$ cat config.mk
export PLATFORM = asap7
export DESIGN_NAME = addsub_abs_pipe
export DESIGN_NICKNAME = d
export VERILOG_FILES = /design/src/rtl/addsub_abs_pipe.sv
export SDC_FILE = /design/constraint.sdc
export NUM_CORES = 1
export LEC_CHECK = 0
export BUFFER_PORTS_ARGS = -buffer_cell BUFx2_ASAP7_75t_R
export CORE_MARGIN = 2
export CORE_UTILIZATION = 62
export CORNER = TC
export CTS_BUF_LIST = BUFx8_ASAP7_75t_R
export DETAILED_ROUTE_END_ITERATION = 10
export PLACE_DENSITY = 0.88
export SYNTH_ARGS = -nofsm -noshare
export SYNTH_HDL_FRONTEND = slang
export SYNTH_SLANG_ARGS = --single-unit
$ cat constraint.sdc
# times in ps, capacitances in fF
create_clock -name clk -period 1850 [get_ports clk]
set_input_delay 370 -clock clk [delete_from_list [all_inputs] [get_ports clk]]
set_output_delay 370 -clock clk [all_outputs]
set_load 1 [all_outputs]
$ cat src/rtl/addsub_abs_pipe.sv
// Two-stage pipelined add/sub with optional absolute-value mode and NZCV-style flags.
// Stage 1 does the arithmetic and stage 2 forms the result; valid/ready handshake on both sides.
module addsub_abs_pipe #(
  parameter int WIDTH = 32
) (
  input  logic             clk,
  input  logic             rst,
  input  logic             in_valid,
  output logic             in_ready,
  input  logic [WIDTH-1:0] a,
  input  logic [WIDTH-1:0] b,
  input  logic [1:0]       op,
  output logic             out_valid,
  input  logic             out_ready,
  output logic [WIDTH-1:0] res,
  output logic             flag_c,
  output logic             flag_v,
  output logic             flag_n,
  output logic             flag_z
);

  logic             adv1, adv2;
  logic             s1_valid, s2_valid;
  logic [WIDTH-1:0] s1_sum;
  logic             s1_c, s1_ovf, s1_sgn, s1_abs;

  logic [WIDTH-1:0] bx;
  logic [WIDTH:0]   u_full;
  logic             sum_c, sum_ovf, t_sgn;

  logic [WIDTH-1:0] neg_sum;
  logic [WIDTH-1:0] res_nxt;
  logic             v_nxt, n_nxt;

  assign adv2     = !s2_valid || out_ready;
  assign adv1     = !s1_valid || adv2;
  assign in_ready = adv1;
  assign out_valid = s2_valid;

  always_comb begin
    bx      = op[0] ? ~b : b;
    u_full  = {1'b0, a} + {1'b0, bx} + {{WIDTH{1'b0}}, op[0]};
    sum_c   = u_full[WIDTH];
    sum_ovf = (a[WIDTH-1] == bx[WIDTH-1]) && (u_full[WIDTH-1] != a[WIDTH-1]);
    // Bit WIDTH of the sign-extended sum: both sign bits plus the carry out of the low WIDTH bits.
    t_sgn   = a[WIDTH-1] ^ bx[WIDTH-1] ^ u_full[WIDTH];
  end

  always_comb begin
    neg_sum = (~s1_sum) + {{(WIDTH-1){1'b0}}, 1'b1};
    res_nxt = s1_sum;
    v_nxt   = s1_ovf;
    n_nxt   = s1_sum[WIDTH-1];
    if (s1_abs) begin
      res_nxt = s1_sgn ? neg_sum : s1_sum;
      // Only t = -2^WIDTH has a magnitude that does not fit; it wraps to zero.
      v_nxt   = s1_sgn && (s1_sum == '0);
      n_nxt   = s1_sgn;
    end
  end

  always_ff @(posedge clk or posedge rst) begin
    if (rst) begin
      s1_valid <= 1'b0;
      s1_sum   <= '0;
      s1_c     <= 1'b0;
      s1_ovf   <= 1'b0;
      s1_sgn   <= 1'b0;
      s1_abs   <= 1'b0;
    end else if (adv1) begin
      s1_valid <= in_valid;
      s1_sum   <= u_full[WIDTH-1:0];
      s1_c     <= sum_c;
      s1_ovf   <= sum_ovf;
      s1_sgn   <= t_sgn;
      s1_abs   <= op[1];
    end
  end

  always_ff @(posedge clk or posedge rst) begin
    if (rst) begin
      s2_valid <= 1'b0;
      res      <= '0;
      flag_c   <= 1'b0;
      flag_v   <= 1'b0;
      flag_n   <= 1'b0;
      flag_z   <= 1'b0;
    end else if (adv2) begin
      s2_valid <= s1_valid;
      res      <= res_nxt;
      flag_c   <= s1_c;
      flag_v   <= v_nxt;
      flag_n   <= n_nxt;
      flag_z   <= (res_nxt == '0);
    end
  end

endmodule
== Word-level counts from Yosys, hierarchy flattened ==
Index checks and enable logic that the tools add are counted.
Word-level totals
  bits in registers: 74
  bits of input ports: 70
  output and inout port bits: 38
  logic and storage cells: 34
Cells by class
  add/subtract/negate cells: 3
  equal/unequal tests: 2
  multiplexer cells: 5
  bitwise gates (word level): 4
  reduce and logical (&&, ||, !) cells: 8
Operators by type and width (count)
  $mux 32: 3
  $logic_not 32->1: 2
  $not 32->32: 2
  $add 32x32->33: 1
  $add 33x1->33: 1
  $add 32x1->32 const B: 1
  $logic_and 1x1->1: 2
  $logic_not 1->1: 2
  $logic_or 1x1->1: 2
  $mux 1: 2
  $xor 1x1->1: 2
  $eq 1x1->1: 1
  $ne 1x1->1: 1

== Logic depth before layout (Yosys ltp) ==
Gate-level depths: netlist of the first run.
  depth after elaboration: 6
  depth in mapped cells: 15
  gate-level depth less buffers: 11

== Least setup slack after synthesis of the first run ==
OpenSTA, ideal clock, no wires.
  kind: input-to-reg
  start point: input port op[0]
  end point: register s1_c
  library setup time: 28.3 ps
  arrival time: 850.8 ps
  data required time: 1821.7 ps
  slack: 970.9 ps
  stages: 15
  buffers on the path: 5
  path through: BUFx2 -> BUFx3 -> BUFx2 -> BUFx2 -> BUFx2 -> XOR2x2 -> FAx1 -> OR2x2 -> AO221x1 -> OR2x2 -> AO221x1 -> OA211x2 -> AO21x1 -> OR4x1 -> AOI22x1
On the way
  word-level cells in the longest chain between the ends: 3
RTL lines
  start, declared: line 12  | input logic [1:0] op,
  $mux 32: line 41  | bx = op[0] ? ~b : b;
  $add 32x32->33: line 42  | u_full = {1'b0, a} + {1'b0, bx} + {{WIDTH{1'b0}}, op[0]};
  $add 33x1->33 *: line 42
  end signal, assigned: line 73  | s1_c <= sum_c;
  end, declared: line 25  | logic s1_c, s1_ovf, s1_sgn, s1_abs;
Every way passes the cells marked *; elsewhere a longest branch is shown, timed or not.
A chain may end at the register's enable or synchronous reset.

== Worst setup path after layout of the first run ==
  start point: input port out_ready
  end point: output port in_ready
On the way
  word-level cells in the longest chain between the ends: 2
RTL lines
  start, declared: line 14  | input logic out_ready,
  $logic_or 1x1->1: line 35  | assign adv2 = !s2_valid || out_ready;
  $logic_or 1x1->1: line 36  | assign adv1 = !s1_valid || adv2;
  end, declared: line 9  | output logic in_ready,
Every way passes these cells.

==> out/results.tsv, run 1 <==
metric	value	unit
commonest non-fill, non-tap cell in the layout	AO21x1	
CP required	1480	ps
H-tree levels	3	
first-pass GRT wire length	3.429	mm
worst-path cell chain	BUFx2 > OR2x2 > NOR2x1 > BUFx3 > INVx2 > BUFx2	
critical-path cell with the highest stage delay	OR2x2	
Hold Fails Final Rpt	0	
Max Slew Vio Count	0	
FF+latch area	28.05	sq um
CTS tree	done	
antenna fix cells	0	
post-synthesis cell area	116.3	sq um
Worst EP arrival	578	ps
Remaining Overflow, GRT	0	
NumNets Final	1154	
YS warnings	1	
die height	17.69	um
FMAX	1.055	GHz
Largest regs	res: 32 flops, s1_sum: 32 flops	
wire length on M2	871	um
CTS sink count	74	
clock skew	3.199	ps
clk buf depth	2	
Fillers	993	
Crit. End Element	output pin	
slew at the pin closest to its max-slew limit	231.6	ps
Slew HR	27.62	%
fin crit period	947.6	ps
share of layout cells above drive strength 1	40.57	%
status	complete, no violations	
area grow syn2layout	11.26	%
Synth cell types	40	
Top Ports	108	
max incr delay on CP	71	ps
dominant cell type by area after synthesis	DFFASRHQNx1	
Antenna Nets Post-Route	0	
drt total wl	2.105	mm
period utilisation layout	51.22	%
average size of a mapped cell	0.1247	sq um
total of max-cap violations	0	
vias in the first global route	7494	
total chip power	0.0002309	W
Lkg Pwr	88.63	nW
CP Max Fanout	39	
initial core utilization	63.29	%
fin util	70.41	%
Via Count	8520	
Setup CP Type	input pin to output pin	
register bit total from synthesis	74	
pwr/cell area	1785	mW/mm^2
GRT Util Overall	7.828	%
DR WL/cell	1.773	um
Cell Rows	50	
Post-Syn Instances	932	
drt via density	7.178	
top-area cell type share of the netlist area	24.13	%
cts repair resizes	0	
hold buffers post-CTS	0	
Num CTS Buffers	9	
largest net degree at the start of global routing	75	
critical path's most frequent cell	BUFx2	
clock latency on the worst-skew pair	53	ps
die width	17.69	um
DR WL M3	987	um
GP Congestion	0.5537	
RSZ-0062 raised after global routing	no	
top post-synthesis cells by area	DFFASRHQNx1 (24%), AO21x1 (12%), XNOR2x2 (12%)	
most frequent cells in the layout	AO21x1 (156), BUFx2 (107), AND2x2 (98)	
clock transition at the registers of the reported paths	15	ps
Hold Crit Class	register to register	
DR WL M4	181	um
DRT iter0 DRCs	329	
CP Launch Type	input pin	
Max VDD drop	0.0005979	V
DRT Pass-1 Iters	4	
number of remaining DRC errors	0	
dpl hpwl	1.710	mm
multi-input combinational cell area	80.79	sq um
Final setup viols	0	
PortBufs	107	
Min Hold Slack	56.37	ps
die area	313.0	sq um
cell chosen for the clock root	BUFx8	
Core Box Area	183.7	sq um
Setup Buffers After CTS	0	
TNS Setup	0	ps
sequential area share after synthesis	24.13	%
-- through the flow --
step | instances | instance area (sq um) | worst slack [ps]
after floorplan | 1005 | 119.5 | 970.9
after global placement | 1171 | 127.1 | 905.7
after detailed placement | 1171 | 127.1 | 904.9
after CTS | 1187 | 129.4 | 903.2
after global routing | 1187 | 129.4 | 891.0
final | 1187 | 129.4 | 902.4
-- layer usage --
metal / GRT usage, % / share of wire, %
M4: 1.757 / 8.6
M2: 19.30 / 41
M3: 14.96 / 47
M7: 0 / 0
M5: 2.073 / 3.0
M6: 0 / 0
-- worst max-delay path, delay by kind of cell --
family,cells,cell delay [ps]
simple gates,2,97
buf+inv,4,99
-- cells by family after synthesis --
kind of cell,synth area share [%]
AOI/OAI and AO/OA,27.00
xor gates and xnor gates,16.43
adders and majority gates,1.931
buffers and inverters,6.346
DFF,24.13
other,0.03762
and+or+nand+nor,24.13
-- layout make-up --
type                       count  share of cell area (%)
tie                           74                   2.502
sequential                    74                   21.69
multi-input combinational    723                   62.45
clock inverter                 5                  0.2705
inverter                      89                   3.043
timing repair buffer         111                   6.301
clock buffer                  11                   1.488
tap                          100                   2.254
-- power by group --
group,leakage [nW],internal (W),switching (W)
clock,2.98,0.0000211,0.0000165
sequential,13.1,0.0000640,0.0000130
combinational,72.6,0.0000650,0.0000512
-- worst paths after layout --
path	start	end	slack, ps	cells past startpoint
setup / recovery	out_ready	in_ready	902	6
hold / removal	s1_valid	out_valid	56	1
setup reg to reg	s1_sum[0]	flag_v	1404	9
hold reg to reg	s1_valid	out_valid	56	1
max in group asynchronous	rst	s1_sum[7]	1423	3
min in group asynchronous	rst	res[2]	369	3
-- synth_stat cells --
| cell type | count |
|---|---|
| AND2x2 | 98 |
| AND2x4 | 1 |
| AND3x1 | 40 |
| AND4x1 | 9 |
| AND4x2 | 2 |
| AND5x2 | 4 |
| AO211x2 | 2 |
| AO21x1 | 156 |
| AO221x1 | 35 |
| AO22x1 | 5 |
| AO31x2 | 4 |
| AO32x1 | 6 |
| AOI211x1 | 1 |
| AOI21x1 | 13 |
| AOI221x1 | 3 |
| AOI22x1 | 3 |
| BUFx2 | 39 |
| BUFx3 | 4 |
| BUFx6f | 2 |
| DFFASRHQNx1 | 74 |
| FAx1 | 2 |
| INVx1 | 89 |
| MAJx2 | 14 |
| NAND2x1 | 36 |
| NAND3x1 | 7 |
| NOR2x1 | 57 |
| NOR3x1 | 4 |
| OA211x2 | 17 |
| OA21x2 | 23 |
| OA221x2 | 1 |
| OA22x2 | 5 |
| OA31x2 | 1 |
| OAI21x1 | 14 |
| OR2x2 | 22 |
| OR3x1 | 17 |
| OR4x1 | 2 |
| TIEHIx1 | 1 |
| XNOR2x1 | 1 |
| XNOR2x2 | 84 |
| XOR2x2 | 34 |
Power figures use the tool's default switching activity.
==> inputs of run 2 (changes only) <==
- ABC_AREA: default -> 1
- CORE_UTILIZATION: 62 -> 61
- PLACE_DENSITY: 0.88 -> 0.87
- clock period: 1850 -> 910 ps (I/O delays scaled with it)
==> run 2 against run 1 <==
- register-to-register slack got worse by 950 ps
- die area down 3.0%
- synthesized cell count decreased by 3.8%
- clock power grew 110%
- utilization down 0.091 points
- flip-flop and latch count unchanged
- routed wire length fell by 5.4%
- highest routed layer unchanged
==> out/results.tsv, run 2 <==
metric	value	unit
commonest non-fill, non-tap cell in the layout	INVx1	
register bit total from synthesis	74	
YS warnings	1	
CTS sink count	74	
antenna fix cells	0	
period utilisation layout	59.41	%
cts repair resizes	0	
hold buffers post-CTS	0	
Pint	0.0003063	W
dpl hpwl	1.732	mm
largest net degree at the start of global routing	75	
H-tree levels	3	
status	complete, no violations	
fin crit period	540.6	ps
top-area cell type share of the netlist area	25.51	%
Hold Crit Class	register to register	
GP Congestion	0.5836	
Slew HR	25.00	%
wire length on M2	776	um
clk buf depth	2	
PortBufs	107	
pwr/cell area	4075	mW/mm^2
top post-synthesis cells by area	DFFASRHQNx1 (26%), XOR2x2 (9.9%), OAI21x1 (9.9%)	
post-synthesis cell area	110.0	sq um
max incr delay on CP	81	ps
slew at the pin closest to its max-slew limit	240.0	ps
initial core utilization	62.32	%
Hold Fails Final Rpt	0	
async set-reset flop share out of synthesis	100.0	%
Critical path origin	op[0]	
Max VDD drop	0.001237	V
DR WL M4	203	um
Setup Buffers After CTS	0	
R2R cell count	8	
DRT Pass-1 Iters	4	
Compound-Gate Fraction of Synth Area	22.31	%
clock skew	3.250	ps
delay-heaviest family, CP	compound AO/OA/AOI/OAI gates	
simple-gate share of the synthesized area	28.17	%
Crit. End Element	register	
CP Max Fanout	35	
Cell Rows	49	
die area	303.7	sq um
NumNets Final	1142	
Worst EP arrival	575	ps
R2R setup slack	453	ps
average size of a mapped cell	0.1226	sq um
dpl cells	1157	
Synth cell types	31	
most numerous cell in the Yosys netlist	INVx1	
vias in the first global route	7142	
crit path to	s1_sum[31]	
area grow syn2layout	12.83	%
cell area after placement	121.8	sq um
XOR/XNOR share of the synthesized area	16.15	%
CP required	944	ps
Core Box Area	176.5	sq um
DR WL M3	950	um
Via Count	7527	
most frequent cells after synthesis	INVx1 (132), NAND2x1 (110), OAI21x1 (93)	
GRT Util Overall	8.109	%
Remaining Overflow, GRT	0	
CTS tree	done	
sequential area share after synthesis	25.51	%
drt total wl	1.992	mm
hold_sp	s1_sum[1]	
sequential fraction of design power	31.1	%
Net Sw Frac	39.40	%
Top Ports	108	
FMAX	1.850	GHz
first-pass GRT wire length	3.340	mm
adder-cell share of the synthesized area	0.3712	%
worst-path cell chain	BUFx2 > XOR2x1 > NAND2x1 > NAND2x1 > NOR2x2 > AOI21x1 > OAI21x1 > AOI21x1 > OAI21x1 > FAx1 > NOR2x1 > AO21x1	
dominant cell type by area after synthesis	DFFASRHQNx1	
clock latency on the worst-skew pair	53	ps
total of max-cap violations	0	
RR Startpoint	s1_sgn	
Final setup viols	0	
RSZ-0062 raised after global routing	no	
TNS Setup	0	ps
Worst Path Buf+Inv	1	
cell chosen for the clock root	BUFx8	
DR WL/cell	1.700	um
critical-path cell with the highest stage delay	BUFx2	
Antenna Nets Post-Route	0	
post-route cell area	124.1	sq um
Post-Syn Instances	897	
number of remaining DRC errors	0	
die width	17.43	um
Non-Filler Instances	1172	
total chip power	0.0005056	W
total stage count of the critical path	12	
Gate power share	53.6	%
share of layout cells above drive strength 1	29.89	%
most frequent cells in the layout	INVx1 (130), NAND2x1 (110), BUFx2 (107)	
Largest regs	res: 32 flops, s1_sum: 32 flops	
Max Slew Vio Count	0	
CP Launch Type	input pin	
die height	17.43	um
clock power share	15.3	%
drt via density	6.422	
RR Endpoint	res[31]	
clock transition at the registers of the reported paths	16	ps
Sw Pwr	0.0001992	W
main combinational cell family by area after synthesis	simple AND/OR/NAND/NOR gates	
commonest register cell after synthesis	DFFASRHQNx1	
Num CTS Buffers	9	
DRT iter0 DRCs	139	
Setup CP Type	input pin to register	
Lkg Pwr	80.83	nW
run 2: cell types whose count changed after synthesis, sizes merged, moves of 35 or more:
cell   before  now
AO221      35    0
NAND2      36  113
AO21      156   57
INV        89  133
XOR2       34   75
AOI21      13   57
XNOR2      85   35
NOR2       57   93
OAI21      14   93
AND2       99   64
run 2: logic make-up (layout without fill, tap and decap cells):
kind of cell,count (synthesis),after routing
AND/OR/NAND/NOR,330,330
AO/OA/AOI/OAI,225,225
buffers and inverters,155,259
XOR/XNOR,110,110
flip-flops,74,74
adder cells (fa/ha/maj),2,2
other,1,74
run 2: layout make-up:
type | instances | area [sq um]
clock buffers | 11 | 1.925
clock inverters | 4 | 0.3208
fillers | 973 | 52.37
inverters | 133 | 5.861
multi-input cells | 667 | 73.69
flip-flops and latches | 74 | 28.05
well taps | 98 | 2.858
tie cells | 74 | 3.237
repair buffers | 111 | 8.150
run 2: metrics by stage:
step                      setup slack (ps)  hold slack, ps  util (%)
after floorplan                      378.6           59.99         -
after global placement               316.7           62.87     69.05
after detailed placement             311.7           63.54     69.05
after CTS                            368.0           63.17     70.32
after global routing                 350.5           64.70     70.32
final                                369.4           62.20     70.32
run 2: metal layers:
layer	part of all wire, %	global-route usage (%)	up-vias
M1	-	-	3088
M6	0	0	0
M7	0	0	-
M4	10	2.296	45
M2	39	19.11	3993
M5	3.1	2.218	0
M3	48	15.86	401
run 2: power groups by stage:
stage | logic (W) | registers (W) | clock network, W
CTS | 0.000273 | 0.000157 | 0.0000777
global route | 0.000286 | 0.000159 | 0.0000809
floorplan | 0.000227 | 0.000155 | 0
finish | 0.000271 | 0.000157 | 0.0000773
global placement | 0.000269 | 0.000158 | 0
detailed placement | 0.000273 | 0.000159 | 0
run 2: how the worst min path moves through the flow:
stage           endpoint  slack [ps]  cells after the start
6_report       s1_sum[1]          62                      1
5_1_grt        s1_sum[1]          65                      1
4_1_cts        s1_sum[1]          63                      1
3_5_place_dp   s1_sum[1]          64                      1
3_3_place_gp   s1_sum[1]          63                      1
2_1_floorplan  s1_sum[1]          60                      1
==> inputs of run 3 (changes only) <==
- CORE_UTILIZATION: 61 -> 55
- PLACE_DENSITY: 0.87 -> 0.83
- clock period: 910 -> 460 ps (I/O delays scaled with it)
==> run 3 against run 2 <==
- design area increased by 0.73%
- non-clock buffer count grew 6
- highest routed layer unchanged
- clock power grew 99%
- setup slack got worse by 310 ps
- via count up 1.3%
- routed wire length increased by 4.5%
- clock skew increased by 0.32 ps
- utilization down 5.7 points
==> out/results.tsv, run 3 (same netlist as run 2, synthesis figures left out) <==
metric	value	unit
DR WL/cell	1.761	um
drt total wl	2.082	mm
Non-Filler Instances	1182	
die area	329.1	sq um
die height	18.14	um
critical-path cell with the highest stage delay	FAx1	
Slew HR	48.59	%
Worst EP arrival	430	ps
clock latency on the worst-skew pair	54	ps
clock transition at the registers of the reported paths	15	ps
number of remaining DRC errors	0	
GP Congestion	0.5793	
Remaining Overflow, GRT	0	
critical path's most frequent cell	NOR2x1	
clock skew	3.568	ps
Min Hold Slack	60.77	ps
fin crit period	396.4	ps
CP required	494	ps
total stage count of the critical path	12	
vias in the first global route	7129	
R2R setup slack	105	ps
H-tree levels	3	
DRT Pass-1 Iters	4	
GRT Util Overall	7.799	%
Worst Path Buf+Inv	2	
Hold Crit Class	input pin to register	
FMAX	2.523	GHz
Max Slew Vio Count	0	
die width	18.14	um
Core Box Area	193.3	sq um
RR Startpoint	s1_sum[1]	
Setup Buffers After CTS	0	
Lkg Pwr	81.98	nW
Max VDD drop	0.003058	V
crit path to	s1_sum[31]	
Fillers	1064	
CP Launch Type	input pin	
cts repair resizes	0	
TNS Setup	0	ps
worst-path cell chain	BUFx2 > BUFx6f > XOR2x2 > XNOR2x2 > NOR2x1 > NAND2x2 > NOR2x1 > NAND2x1 > OAI21x1 > FAx1 > NOR2x1 > AO21x1	
RR Endpoint	res[23]	
Crit. End Element	register	
Hold Fails Final Rpt	0	
total of max-cap violations	0	
DRT iter0 DRCs	97	
pwr/cell area	8035	mW/mm^2
Setup CP Type	input pin to register	
hold buffers post-CTS	0	
Final setup viols	0	
pre-CTS setup slack	8.491	ps
status	complete, no violations	
CP Max Fanout	23	
Top Ports	108	
largest net degree at the start of global routing	44	
Cell Rows	51	
R2R cell count	9	
first-pass GRT wire length	3.413	mm
dpl cells	1167	
cell area after placement	122.7	sq um
Via Count	7623	
Num CTS Buffers	9	
slew at the pin closest to its max-slew limit	164.5	ps
most frequent cells in the layout	INVx1 (131), NAND2x1 (110), BUFx2 (107)	
commonest non-fill, non-tap cell in the layout	INVx1	
Largest regs	res: 32 flops, s1_sum: 32 flops	
clk buf depth	2	
drt via density	6.449	
post-route cell area	125.0	sq um
CTS tree	done	
Antenna Nets Post-Route	0	
NumNets Final	1148	
share of layout cells above drive strength 1	30.19	%
RSZ-0062 raised after global routing	no	
PortBufs	107	
Critical path origin	op[0]	
area grow syn2layout	13.65	%
period utilisation layout	86.16	%
dpl hpwl	1.832	mm
max incr delay on CP	54	ps
post-route setup slack	63.64	ps
delay-heaviest family, CP	simple AND/OR/NAND/NOR gates	
antenna fix cells	0	
cell chosen for the clock root	BUFx8	
initial core utilization	56.89	%
CTS sink count	74	
run 3: worst min-delay path by stage:
stage / from / end / slack, ps / depth (start not counted)
CTS: in_valid / s1_valid / 58 / 2
detailed placement: s1_sum[1] / s1_sum[1] / 64 / 1
global route: in_valid / s1_valid / 57 / 2
finish: in_valid / s1_valid / 61 / 2
global placement: s1_sum[1] / s1_sum[1] / 63 / 1
floorplan: s1_sum[1] / s1_sum[1] / 60 / 1
run 3: report_power, final:
part / total (W) / switching, W / internal, W
clock: 0.000154 / 0.0000642 / 0.0000897
sequential: 0.000311 / 0.0000474 / 0.000264
combinational: 0.000539 / 0.000281 / 0.000258
run 3: cell type report:
class,count,area [sq um],share of cell area [%]
clock buffers,12,2.100,1.680
clock inverters,3,0.1750,0.1400
inverters,133,5.861,4.689
multi-input cells,667,73.69,58.95
flip-flops and latches,74,28.05,22.44
well taps,102,2.974,2.380
tie cells,74,3.237,2.590
repair buffers,117,8.908,7.127
run 3: metal layers:
metal | GRT usage (%) | routed length [um]
M2 | 18.76 | 838
M3 | 15.22 | 975
M4 | 1.928 | 198
M5 | 2.120 | 70
M6 | 0 | 0
M7 | 0 | 0
run 3: stage by stage:
step	util, %	power [W]
3_5_place_dp	63.48	0.0008578
3_3_place_gp	63.48	0.0008503
2_1_floorplan	-	0.0007566
5_1_grt	64.65	0.001046
4_1_cts	64.65	0.001009
6_report	64.65	0.001004
